`config.mk`:
```
export PLATFORM = ihp-sg13g2
export DESIGN_NAME = tick_scheduler_flat
export DESIGN_NICKNAME = d
export VERILOG_FILES = /design/src/rtl/tick_scheduler_if.sv /design/src/rtl/tick_scheduler.sv /design/src/flat_wrapper.sv
export SDC_FILE = /design/constraint.sdc
export NUM_CORES = 1
export LEC_CHECK = 0
export ABC_CLOCK_PERIOD_IN_PS = 4000
export BUFFER_PORTS_ARGS = -buffer_cell sg13g2_buf_2
export CAP_MARGIN = 20
export CELL_PAD_IN_SITES_DETAIL_PLACEMENT = 1
export CELL_PAD_IN_SITES_GLOBAL_PLACEMENT = 2
export CORE_MARGIN = 20
export CORE_UTILIZATION = 38
export CTS_CLUSTER_SIZE = 4
export DETAILED_ROUTE_END_ITERATION = 6
export PLACE_DENSITY_LB_ADDON = 0.12
export SLEW_MARGIN = 20
export SYNTH_ARGS = -nofsm -noshare
export SYNTH_HDL_FRONTEND = slang
export SYNTH_SLANG_ARGS = --single-unit
export TNS_END_PERCENT = 1
```
`constraint.sdc`:
```
create_clock -name CLK_IN -period 4 [get_ports CLK_IN]
set_clock_uncertainty 0.05 [all_clocks]
set_input_delay 0.6 -clock CLK_IN [delete_from_list [all_inputs] [get_ports CLK_IN]]
set_output_delay 0.6 -clock CLK_IN [all_outputs]
set_load 0.005 [all_outputs]
```
`src/rtl/tick_scheduler_if.sv`:
```
// Configuration, strobe and pulse bundle for tick_scheduler.
// The IRQ signals exist only when TICK_SCHED_IRQ_EN is defined.
interface tick_scheduler_if #(
  parameter int NUM_CH   = 4,
  parameter int PERIOD_W = 8
);
  localparam int CH_W = (NUM_CH > 1) ? $clog2(NUM_CH) : 1;

  logic                CFG_WE;
  logic [CH_W-1:0]     CFG_CH;
  logic [PERIOD_W-1:0] CFG_PERIOD;
  logic                CFG_ONESHOT;
  logic [NUM_CH-1:0]   START;
  logic [NUM_CH-1:0]   STOP;
  logic                TICK_OUT;
  logic [NUM_CH-1:0]   PULSE_OUT;
  logic [NUM_CH-1:0]   BUSY;
`ifdef TICK_SCHED_IRQ_EN
  logic [NUM_CH-1:0]   IRQ_ACK;
  logic [NUM_CH-1:0]   IRQ_PEND;
  logic                IRQ;
`endif

  modport master (
    output CFG_WE, CFG_CH, CFG_PERIOD, CFG_ONESHOT,
    output START, STOP,
    input  TICK_OUT, PULSE_OUT, BUSY
`ifdef TICK_SCHED_IRQ_EN
    , output IRQ_ACK
    , input  IRQ_PEND, IRQ
`endif
  );

  modport slave (
    input  CFG_WE, CFG_CH, CFG_PERIOD, CFG_ONESHOT,
    input  START, STOP,
    output TICK_OUT, PULSE_OUT, BUSY
`ifdef TICK_SCHED_IRQ_EN
    , input  IRQ_ACK
    , output IRQ_PEND, IRQ
`endif
  );
endinterface

```
`src/rtl/tick_scheduler.sv`:
```
// Shared prescaled tick driving NUM_CH programmable pulse channels.
// Optional interrupt pending/ack logic under TICK_SCHED_IRQ_EN.
module tick_scheduler #(
  parameter int FREQ_IN   = 1000,
  parameter int FREQ_TICK = 100,
  parameter int NUM_CH    = 4,
  parameter int PERIOD_W  = 8
) (
  input  logic           CLK_IN,
  input  logic           RST_N,
  tick_scheduler_if.slave bus
);
  localparam int DIVIDER = FREQ_IN / FREQ_TICK;
  localparam int PS_W    = $clog2(DIVIDER);
  localparam int CH_W    = (NUM_CH > 1) ? $clog2(NUM_CH) : 1;

  logic [PS_W-1:0] ps_q, ps_d;
  logic            tick_int;
  logic            tick_q;

  logic [NUM_CH-1:0] run_q, run_d;
  logic [NUM_CH-1:0] mode_q, mode_d;
  logic [NUM_CH-1:0] pulse_q, pulse_d;
  logic [NUM_CH-1:0][PERIOD_W-1:0] per_q, per_d;
  logic [NUM_CH-1:0][PERIOD_W-1:0] cnt_q, cnt_d;

  logic              cfg_ok;
  logic [NUM_CH-1:0] wr;
  logic [NUM_CH-1:0] kill;
  logic [NUM_CH-1:0] term;

  assign tick_int = (ps_q == PS_W'(DIVIDER - 1));

  always_comb begin
    ps_d = tick_int ? '0 : ps_q + PS_W'(1);
  end

  assign cfg_ok = bus.CFG_WE && (int'(bus.CFG_CH) < NUM_CH);

  // Terminal uses >= so a period shrunk below the count fires next tick.
  always_comb begin
    wr   = '0;
    kill = '0;
    term = '0;
    for (int i = 0; i < NUM_CH; i++) begin
      wr[i]   = cfg_ok && (bus.CFG_CH == CH_W'(i));
      kill[i] = wr[i] && (bus.CFG_PERIOD == '0);
      term[i] = tick_int &&
                (cnt_q[i] >= per_q[i] - PERIOD_W'(1));
    end
  end

  always_comb begin
    run_d  = run_q;
    cnt_d  = cnt_q;
    per_d  = per_q;
    mode_d = mode_q;
    for (int i = 0; i < NUM_CH; i++) begin
      if (wr[i]) begin
        per_d[i]  = bus.CFG_PERIOD;
        mode_d[i] = bus.CFG_ONESHOT;
      end
      if (!run_q[i]) begin
        if (bus.START[i] && !bus.STOP[i] &&
            per_q[i] != '0) begin
          run_d[i] = 1'b1;
          cnt_d[i] = '0;
        end
      end else begin
        if (bus.STOP[i]) begin
          run_d[i] = 1'b0;
          cnt_d[i] = '0;
        end else if (bus.START[i]) begin
          cnt_d[i] = '0;
        end else if (term[i]) begin
          cnt_d[i] = '0;
          if (mode_q[i]) run_d[i] = 1'b0;
        end else if (tick_int) begin
          cnt_d[i] = cnt_q[i] + PERIOD_W'(1);
        end
      end
      if (kill[i]) begin
        run_d[i] = 1'b0;
        cnt_d[i] = '0;
      end
    end
  end

  always_comb begin
    pulse_d = '0;
    for (int i = 0; i < NUM_CH; i++) begin
      pulse_d[i] = run_q[i] && term[i] &&
                   !bus.STOP[i] && !bus.START[i] &&
                   !kill[i];
    end
  end

  always_ff @(posedge CLK_IN or negedge RST_N) begin
    if (!RST_N) begin
      ps_q    <= '0;
      tick_q  <= 1'b0;
      run_q   <= '0;
      mode_q  <= '0;
      pulse_q <= '0;
      per_q   <= '0;
      cnt_q   <= '0;
    end else begin
      ps_q    <= ps_d;
      tick_q  <= tick_int;
      run_q   <= run_d;
      mode_q  <= mode_d;
      pulse_q <= pulse_d;
      per_q   <= per_d;
      cnt_q   <= cnt_d;
    end
  end

  assign bus.TICK_OUT  = tick_q;
  assign bus.PULSE_OUT = pulse_q;
  assign bus.BUSY      = run_q;

`ifdef TICK_SCHED_IRQ_EN
  logic [NUM_CH-1:0] pend_q, pend_d;
  logic              irq_q, irq_d;

  // A new pulse wins over an ack arriving in the same cycle.
  always_comb begin
    pend_d = (pend_q & ~bus.IRQ_ACK) | pulse_d;
    irq_d  = |pend_d;
  end

  always_ff @(posedge CLK_IN or negedge RST_N) begin
    if (!RST_N) begin
      pend_q <= '0;
      irq_q  <= 1'b0;
    end else begin
      pend_q <= pend_d;
      irq_q  <= irq_d;
    end
  end

  assign bus.IRQ_PEND = pend_q;
  assign bus.IRQ      = irq_q;
`endif
endmodule

```
`src/flat_wrapper.sv`:
```
// flat-port wrapper written by rule: the top's interface ports become plain ports
module tick_scheduler_flat 
#(
  parameter int FREQ_IN   = 1000,
  parameter int FREQ_TICK = 100,
  parameter int NUM_CH    = 4,
  parameter int PERIOD_W  = 8
)
  (CLK_IN, RST_N, bus_CFG_WE, bus_CFG_CH, bus_CFG_PERIOD, bus_CFG_ONESHOT, bus_START, bus_STOP, bus_TICK_OUT, bus_PULSE_OUT, bus_BUSY);
  tick_scheduler_if #(.NUM_CH(NUM_CH), .PERIOD_W(PERIOD_W)) bus_i ();
  input  logic CLK_IN;
  input  logic RST_N;
  input wire logic [$bits(bus_i.CFG_WE)-1:0] bus_CFG_WE;
  input wire logic [$bits(bus_i.CFG_CH)-1:0] bus_CFG_CH;
  input wire logic [$bits(bus_i.CFG_PERIOD)-1:0] bus_CFG_PERIOD;
  input wire logic [$bits(bus_i.CFG_ONESHOT)-1:0] bus_CFG_ONESHOT;
  input wire logic [$bits(bus_i.START)-1:0] bus_START;
  input wire logic [$bits(bus_i.STOP)-1:0] bus_STOP;
  output wire logic [$bits(bus_i.TICK_OUT)-1:0] bus_TICK_OUT;
  output wire logic [$bits(bus_i.PULSE_OUT)-1:0] bus_PULSE_OUT;
  output wire logic [$bits(bus_i.BUSY)-1:0] bus_BUSY;
  assign bus_i.CFG_WE = bus_CFG_WE;
  assign bus_i.CFG_CH = bus_CFG_CH;
  assign bus_i.CFG_PERIOD = bus_CFG_PERIOD;
  assign bus_i.CFG_ONESHOT = bus_CFG_ONESHOT;
  assign bus_i.START = bus_START;
  assign bus_i.STOP = bus_STOP;
  assign bus_TICK_OUT = bus_i.TICK_OUT;
  assign bus_PULSE_OUT = bus_i.PULSE_OUT;
  assign bus_BUSY = bus_i.BUSY;
  tick_scheduler #(.FREQ_IN(FREQ_IN), .FREQ_TICK(FREQ_TICK), .NUM_CH(NUM_CH), .PERIOD_W(PERIOD_W)) u_core (.CLK_IN(CLK_IN), .RST_N(RST_N), .bus(bus_i));
endmodule
```
* Word-level counts from Yosys, hierarchy flattened *
Index checks and enable logic that the tools add are counted.

storage, ports and cells
  input port bits = 22
  register bits after elaboration = 81
  output and inout port bits = 9

cells by class
  magnitude comparators = 4
  reduce and logical (&&, ||, !) cells = 62
  muxes and demuxes = 57
  eq/ne operators = 8
  $add $sub $neg = 9

operators by type and width
  kind                   number
  $mux W8                28
  $logic_and A1 B1 Y1    36
  $add A8 B1 Y8 const B  4
  $ge A8 B8 Y1           4
  $reduce_bool A8 Y1     4
  $sub A8 B1 Y8 const B  4
  $mux W1                28
  $ne A6 B5 Y1 const B   4
  $logic_not A1 Y1       12
  $reduce_bool A3 Y1     4
  $logic_not A8 Y1       1
  $reduce_and A2 Y1      4
  $add A4 B1 Y4 const B  1
  $eq A2 B2 Y1 const B   2
  $eq A4 B4 Y1 const B   1
  $mux W4                1
  $eq A2 B1 Y1 const B   1
  $logic_not A2 Y1       1

* Depth between registers and ports, before layout *
Gate-level depths: netlist of run 1.

  depth after elaboration = 8
  gate-level depth with buffers = 12

* Least setup slack after synthesis of run 1 *
No wires, ideal clock.

  path type = in2reg
  start point = in bus_CFG_PERIOD[2]
  end point = reg u_core.cnt_q[23] (netlist name)
  buffers on the path = 2
  arrival = 1.828 ns
  stages = 10
  required time = 3.815 ns
  path slack = 1.987 ns
  cells stage by stage = nor4_1 -> and2_1 -> buf_4 -> a221oi_1 -> buf_4 -> nor4_1 -> and2_1 -> and2_1 -> a21oi_1 -> nor3_1

between the ends
  word-level cells in the longest chain between the ends = 4

RTL lines
  item                                                          RTL line               RTL
  start, declared                                               flat_wrapper.sv:15     input wire logic [$bits(bus_i.CFG_PERIOD)-1:0] bus_CFG_PERIOD;
  $logic_not A8 Y1 *                                            tick_scheduler.sv:47   kill[i] = wr[i] && (bus.CFG_PERIOD == '0);
  $logic_and A1 B1 Y1 *                                         tick_scheduler.sv:47
  $ne A6 B5 Y1 (no line) or $reduce_bool A3 Y1 (tied branches)  --
  $reduce_and A2 Y1 (no line)                                   --
  end signal, assigned                                          tick_scheduler.sv:114  cnt_q <= cnt_d;
  end, declared                                                 tick_scheduler.sv:25   logic [NUM_CH-1:0][PERIOD_W-1:0] cnt_q, cnt_d;

Every way passes the cells marked *; elsewhere a longest branch is shown, timed or not.
A chain may end at the register's enable or synchronous reset.

* Final worst setup path of run 1 *
Ends and elaborated chain as after synthesis.

==> results by group, run 1 <==
STA
  • Final Hold Fails: 0
  • Hold WS: 0.248 ns
  • Final Cycle Share: 0.549
  • RSZ-0062 raised after global routing: no
  • Worst Tran Pin Value: 0.421 ns
  • Setup violators final: 0
  • Slew margin rel.: 0.832
  • Fin Setup TNS: 0 ns
  • Max-fanout violation count: 1
  • Slew Limit Fails: 0
  • Post-route minimum period: 2.20 ns
  • Peak Freq: 455 MHz

Pwr
  • Tot Pwr: 2.42 mW
  • Leakage: 830 nW
  • Peak VDD IR: 2.00 mV
  • Pwr dens: 236 nW/um2

Logic synthesis
  • Total number of yosys warnings: 1
  • Most instantiated cells after synthesis: dfrbpq_1, o21ai_1, nand2_1
  • Synth Net Count: 640
  • Count leader, synth: dfrbpq_1
  • FF+latch count, synth: 81
  • Post-synth cell types: 34
  • Main synth FF type: dfrbpq_1
  • Seq/Total Area, Yosys: 0.424
  • Cell accounting for the most synthesized area: dfrbpq_1
  • Cell count after synthesis: 618
  • Avg Cell Area, Syn: 15.2 um2
  • Area share of the largest cell type after synthesis: 0.424
  • Netlist Area Pre-Place: 9370 um2
  • Synth area leaders: dfrbpq_1, o21ai_1, mux2_1

Worst setup path
  • CP Data Required Time: 4.11 ns
  • WP data arrival: 2.31 ns
  • Startpoint types: primary input
  • R2r endpoint: u_core.cnt_q[19]$_DFFE_PN0P_
  • Crit end category: register
  • Cells on worst reg2reg path: 8
  • R2r setup slk: 1.89 ns
  • Critical path origin: bus_CFG_PERIOD[2]
  • WS Path Type: primary input to register
  • Max FO, Critical Path: 6
  • FF-to-FF Start: u_core.per_q[17]$_DFFE_PN0P_

Clock network
  • CTS tree: built
  • Post-CTS sizing: 0
  • Worst skew pair latency: 0.30 ns
  • Clock root buffer: buf_8
  • # Post-CTS Setup Buffers: 0
  • Hold_buf cts: 0
  • Clock tree buffer depth: 2
  • Clock net sink count: 81
  • CTS H-tree lvls: 4
  • Clock buffer count from CTS: 17
  • Clk slew on worst S/H paths: 0.03 ns

Cells and area
  • Final core utilization: 0.432
  • Filler Cells Inserted: 1,668
  • Share of cells above drive strength 1: 0.0843
  • Area Growth Syn to Fin: 9.16%
  • Nets@finish: 673
  • Diodes inserted: 0

Drt
  • Final wirelength: 19.4 mm
  • Router iterations before antenna repair: 4
  • Residual DRC: 0
  • Post-route ant nets: 0
  • Number of DRC markers in iteration 0: 158
  • Total number of vias: 4,394
  • Vias per cell: 6.62
  • Wire per inst: 29.3 um

GRT
  • Vias in the first global route: 4,723
  • Global-route wire length before repair: 30.9 mm
  • Largest net degree at the start of global routing: 17
  • Grt ovf: 0
  • All-Layer GR Usage: 0.0685
  • Initial antenna violation count: 0

Floorplan
  • Tap cell count: 0
  • Area of the die: 38,800 um2
  • Rows: 40
  • Core area: 23,700 um2
  • # IOs: 31
  • Die outline height: 197 um
  • Initial Util: 0.396
  • Die X: 197 um

Placement
  • Placed wire-length estimate: 14.9 mm
  • Port buffer count: 30
  • Final estimated routing congestion in global placement: 0.504

Run status
  • Violated checks: max-fanout violations
  • Status: finished with violations

Worst hold path
  • WHS Path Cells: 2
  • Hold Crit Class: register to register
  • Worst hold start: u_core.cnt_q[10]$_DFFE_PN0P_
  • Worst hold endpoint: u_core.cnt_q[10]$_DFFE_PN0P_

Flow run
  • Max-Cap Viols: 0
-- worst max-delay path: stages --
cell and delay [ns]:
buf_2 0.09, nor4_1 0.30, and2_1 0.26, a221oi_1 0.20, nor4_1 0.34, and2_1 0.20
and2_1 0.14, a21oi_1 0.08, nor3_1 0.10
-- routing by layer --
metal | track usage | wire, um | up-vias
Metal2 | 0.171 | 10600 | 2037
Metal1 | - | - | 2308
Metal5 | 0 | 0 | -
Metal3 | 0.110 | 8660 | 49
Metal4 | 0 | 186 | 0
-- how the worst max path moves through the flow --
stage,endpoint,slack [ns],cells past startpoint
global route,u_core.cnt_q[23]$_DFFE_PN0P_,1.63,9
global placement,u_core.cnt_q[23]$_DFFE_PN0P_,1.55,9
finish,u_core.cnt_q[23]$_DFFE_PN0P_,1.80,9
detailed placement,u_core.cnt_q[23]$_DFFE_PN0P_,1.48,9
floorplan,u_core.cnt_q[23]$_DFFE_PN0P_,1.99,10
CTS,u_core.cnt_q[23]$_DFFE_PN0P_,1.79,9
-- cells by family (layout without fill, tap and decap cells) --
kind of cell | count (synthesis) | in the layout | share of synthesized area
compound gates | 129 | 129 | 0.138
mux | 31 | 31 | 0.0601
buf+inv | 89 | 135 | 0.0746
xor+xnor | 16 | 16 | 0.0248
simple gates | 272 | 272 | 0.278
flops | 81 | 81 | 0.424
-- report_power, final --
group          internal (mW)  switching (mW)
Combinational          0.126           0.142
Sequential              1.19          0.0628
Clock                  0.610           0.289
-- sequential cells by signal, indices dropped and copies added, names as in the netlist --
signal / flops
u_core.bus.BUSY: 4
u_core.cnt_q: 32
u_core.bus.PULSE_OUT: 4
u_core.ps_q: 4
u_core.bus.TICK_OUT: 1
u_core.per_q: 32
u_core.mode_q: 4
-- layout make-up --
class | instances | area (um2) | share of cell area
Multi-Input combinational cell | 448 | 4700 | 0.460
Timing Repair Buffer | 61 | 497 | 0.0486
Clock buffer | 17 | 749 | 0.0733
Sequential cell | 81 | 3970 | 0.388
Inverter | 42 | 229 | 0.0224
Clock inverter | 15 | 81.6 | 0.00799
-- metrics by stage --
step | instances | worst slack, ns | instance area (um2)
2_1_floorplan | 618 | 1.99 | 9370
3_3_place_gp | 632 | 1.55 | 9390
3_5_place_dp | 632 | 1.48 | 9390
4_1_cts | 664 | 1.79 | 10200
5_1_grt | 664 | 1.63 | 10200
6_report | 664 | 1.80 | 10200
-- layout by cell type, fill, tap and decap left out, drive strengths merged, types with 17 or more instances in the layout --
| master | count |
|---|---|
| inv | 57 |
| a21oi | 27 |
| o21ai | 66 |
| nand2 | 46 |
| mux2 | 31 |
| nor4 | 19 |
| and2 | 22 |
| dfrbpq | 81 |
| nor3 | 23 |
| nor2 | 32 |
| nand2b | 25 |
| nor2b | 21 |
| nand3 | 17 |
| nand4 | 23 |
| buf | 78 |
No activity file was read; power rests on OpenSTA's default activity.
==> run 2: changes to the inputs <==
--- a/config.mk
+++ b/config.mk
@@ -5,7 +5,7 @@
 export SDC_FILE = /design/constraint.sdc
 export NUM_CORES = 1
 export LEC_CHECK = 0
-export ABC_CLOCK_PERIOD_IN_PS = 4000
+export ABC_CLOCK_PERIOD_IN_PS = 2100
 export BUFFER_PORTS_ARGS = -buffer_cell sg13g2_buf_2
 export CAP_MARGIN = 20
 export CELL_PAD_IN_SITES_DETAIL_PLACEMENT = 1
==> constraint.sdc (replaced) <==
create_clock -name CLK_IN -period 2.1 [get_ports CLK_IN]
set_clock_uncertainty 0.05 [all_clocks]
set_input_delay 0.315 -clock CLK_IN [delete_from_list [all_inputs] [get_ports CLK_IN]]
set_output_delay 0.315 -clock CLK_IN [all_outputs]
set_load 0.005 [all_outputs]
==> run 2 against run 1 <==
  * Global-route usage rose by 0.24 points
  * Setup slack worse by 1.6 ns
  * Core utilization grew 0.62 points
  * The run still ends with max-fanout violations unresolved
  * Non-clock buffer count up 19
  * Critical path type is now register to register
  * Highest routed layer unchanged
==> results by group, run 2 (synthesized netlist as in run 1, its figures left out) <==
Clock network
  • # Post-CTS Setup Buffers: 0
  • CTS H-tree lvls: 4
  • Clock buffer count from CTS: 17
  • Worst skew pair latency: 0.30 ns
  • Clock net sink count: 81
  • Hold_buf cts: 0
  • Post-CTS sizing: 0
  • Clock root buffer: buf_8
  • CTS tree: built
  • Clk slew on worst S/H paths: 0.03 ns
  • Clock tree buffer depth: 2

Worst setup path
  • Max FO, Critical Path: 6
  • Cells on worst reg2reg path: 9
  • Crit-path cells: nor4_2 > xnor2_1 > a221oi_1 > and3_1 > o21ai_1 > a22oi_1 > buf_1 > a22oi_1 > or2_1
  • CP Data Required Time: 2.24 ns
  • Slowest stage delay, CP: 0.35 ns
  • Crit end category: register
  • WS Path Type: register to register
  • Critical Path Most Common Cell: a22oi_1
  • WP data arrival: 2.05 ns
  • Startpoint types: register
  • Slowest cell on the critical path: nor4_2

Drt
  • Final wirelength: 19.7 mm
  • Residual DRC: 0
  • Wire per inst: 28.8 um
  • Post-route ant nets: 0
  • Vias per cell: 6.60
  • Total number of vias: 4,505
  • Router iterations before antenna repair: 4
  • Number of DRC markers in iteration 0: 165

Placement
  • Final estimated routing congestion in global placement: 0.498
  • Place WS: 0.126 ns
  • Port buffer count: 30
  • Placed wire-length estimate: 15.1 mm

STA
  • Max-fanout violation count: 1
  • Setup violators final: 0
  • Slew margin rel.: 0.849
  • Post-route minimum period: 1.91 ns
  • Setup ws final: 0.192 ns
  • Worst Tran Pin Value: 0.380 ns
  • Peak Freq: 524 MHz
  • Final Hold Fails: 0
  • Fin Setup TNS: 0 ns
  • RSZ-0062 raised after global routing: no
  • Slew Limit Fails: 0
  • Final Cycle Share: 0.908

Floorplan
  • Area of the die: 38,800 um2
  • Die X: 197 um
  • Rows: 40
  • Initial Util: 0.396
  • Core area: 23,700 um2
  • Tap cell count: 0
  • # IOs: 31
  • Die outline height: 197 um

Cells and area
  • Area Growth Syn to Fin: 10.7%
  • Share of cells above drive strength 1: 0.0849
  • Diodes inserted: 0
  • Biggest regs: u_core.cnt_q (32), u_core.per_q (32)
  • Nets@finish: 692
  • Most common cell after layout, fill and taps aside: dfrbpq_1
  • Most frequent cells in the layout: dfrbpq_1, o21ai_1, inv_1

Worst hold path
  • WHS Path Cells: 3
  • Hold Crit Class: primary input to register

Flow run
  • Max-Cap Viols: 0

Pwr
  • Pwr dens: 445 nW/um2
  • Leakage: 825 nW
  • Peak VDD IR: 5.77 mV

GRT
  • Largest net degree at the start of global routing: 17
  • Initial antenna violation count: 0
  • Vias in the first global route: 4,836
  • All-Layer GR Usage: 0.0709
  • Global-route wire length before repair: 32.0 mm
  • Grt ovf: 0

Run status
  • Status: finished with violations
  • Violated checks: max-fanout violations
==> run 2: cell count changes in the layout (fill, tap and decap cells not counted) <==
| cell | change |
|---|---|
| buf_1 | +17 |
| buf_2 | +1 |
| buf_4 | +1 |
==> run 2: final timing paths <==
kind | start | end | slack [ns]
hold / removal | bus_CFG_PERIOD[1] | u_core.per_q[9]$_DFFE_PN0P_ | 0.17
setup reg to reg | u_core.per_q[18]$_DFFE_PN0P_ | u_core.cnt_q[17]$_DFFE_PN0P_ | 0.19
min in group asynchronous | RST_N | u_core.per_q[26]$_DFFE_PN0P_ | 0.24
setup / recovery | u_core.per_q[18]$_DFFE_PN0P_ | u_core.cnt_q[17]$_DFFE_PN0P_ | 0.19
max in group asynchronous | RST_N | u_core.cnt_q[15]$_DFFE_PN0P_ | 1.22
hold reg to reg | u_core.ps_q[0]$_DFF_PN0_ | u_core.ps_q[0]$_DFF_PN0_ | 0.24
==> run 2: critical path, delay by kind of cell (launching register included) <==
kind	cells	cell delay, ns
XOR/XNOR	1	0.16
buffers and inverters	1	0.16
flip-flops	1	0.24
AND/OR/NAND/NOR	3	0.64
AO/OA/AOI/OAI	4	0.54
==> run 2: routing by layer <==
| layer | part of all wire | wire length (um) | up-vias | GRT usage |
|---|---|---|---|---|
| Metal5 | 0 | 0 | - | 0 |
| Metal4 | 0.011 | 219 | 0 | 0 |
| Metal3 | 0.46 | 9030 | 40 | 0.116 |
| Metal2 | 0.53 | 10400 | 2118 | 0.174 |
| Metal1 | - | - | 2347 | - |
==> run 2: where the power goes <==
| part | internal, mW | switching [mW] | total, mW |
|---|---|---|---|
| sequential | 2.26 | 0.116 | 2.38 |
| clock | 1.16 | 0.553 | 1.72 |
| combinational | 0.249 | 0.280 | 0.529 |
| total | 3.67 | 0.949 | 4.62 |
==> run 2: cell type report <==
cell class | instances | area, um2
timing repair buffer | 80 | 644
fill | 1643 | 13300
inverter | 42 | 229
clock inverter | 15 | 81.6
sequential | 81 | 3970
clock buffer | 17 | 749
multi-input combinational | 448 | 4700
==> run 2: through the flow <==
step                total power [mW]  utilization  std cells  hold slack (ns)  instance area [um2]
floorplan                       2.77            -        618            0.211                 9370
global placement                2.90        0.403        651            0.229                 9540
detailed placement              2.92        0.403        651            0.241                 9540
CTS                             4.65        0.438        683            0.151                10400
global route                    4.79        0.438        683            0.163                10400
finish                          4.62        0.438        683            0.167                10400
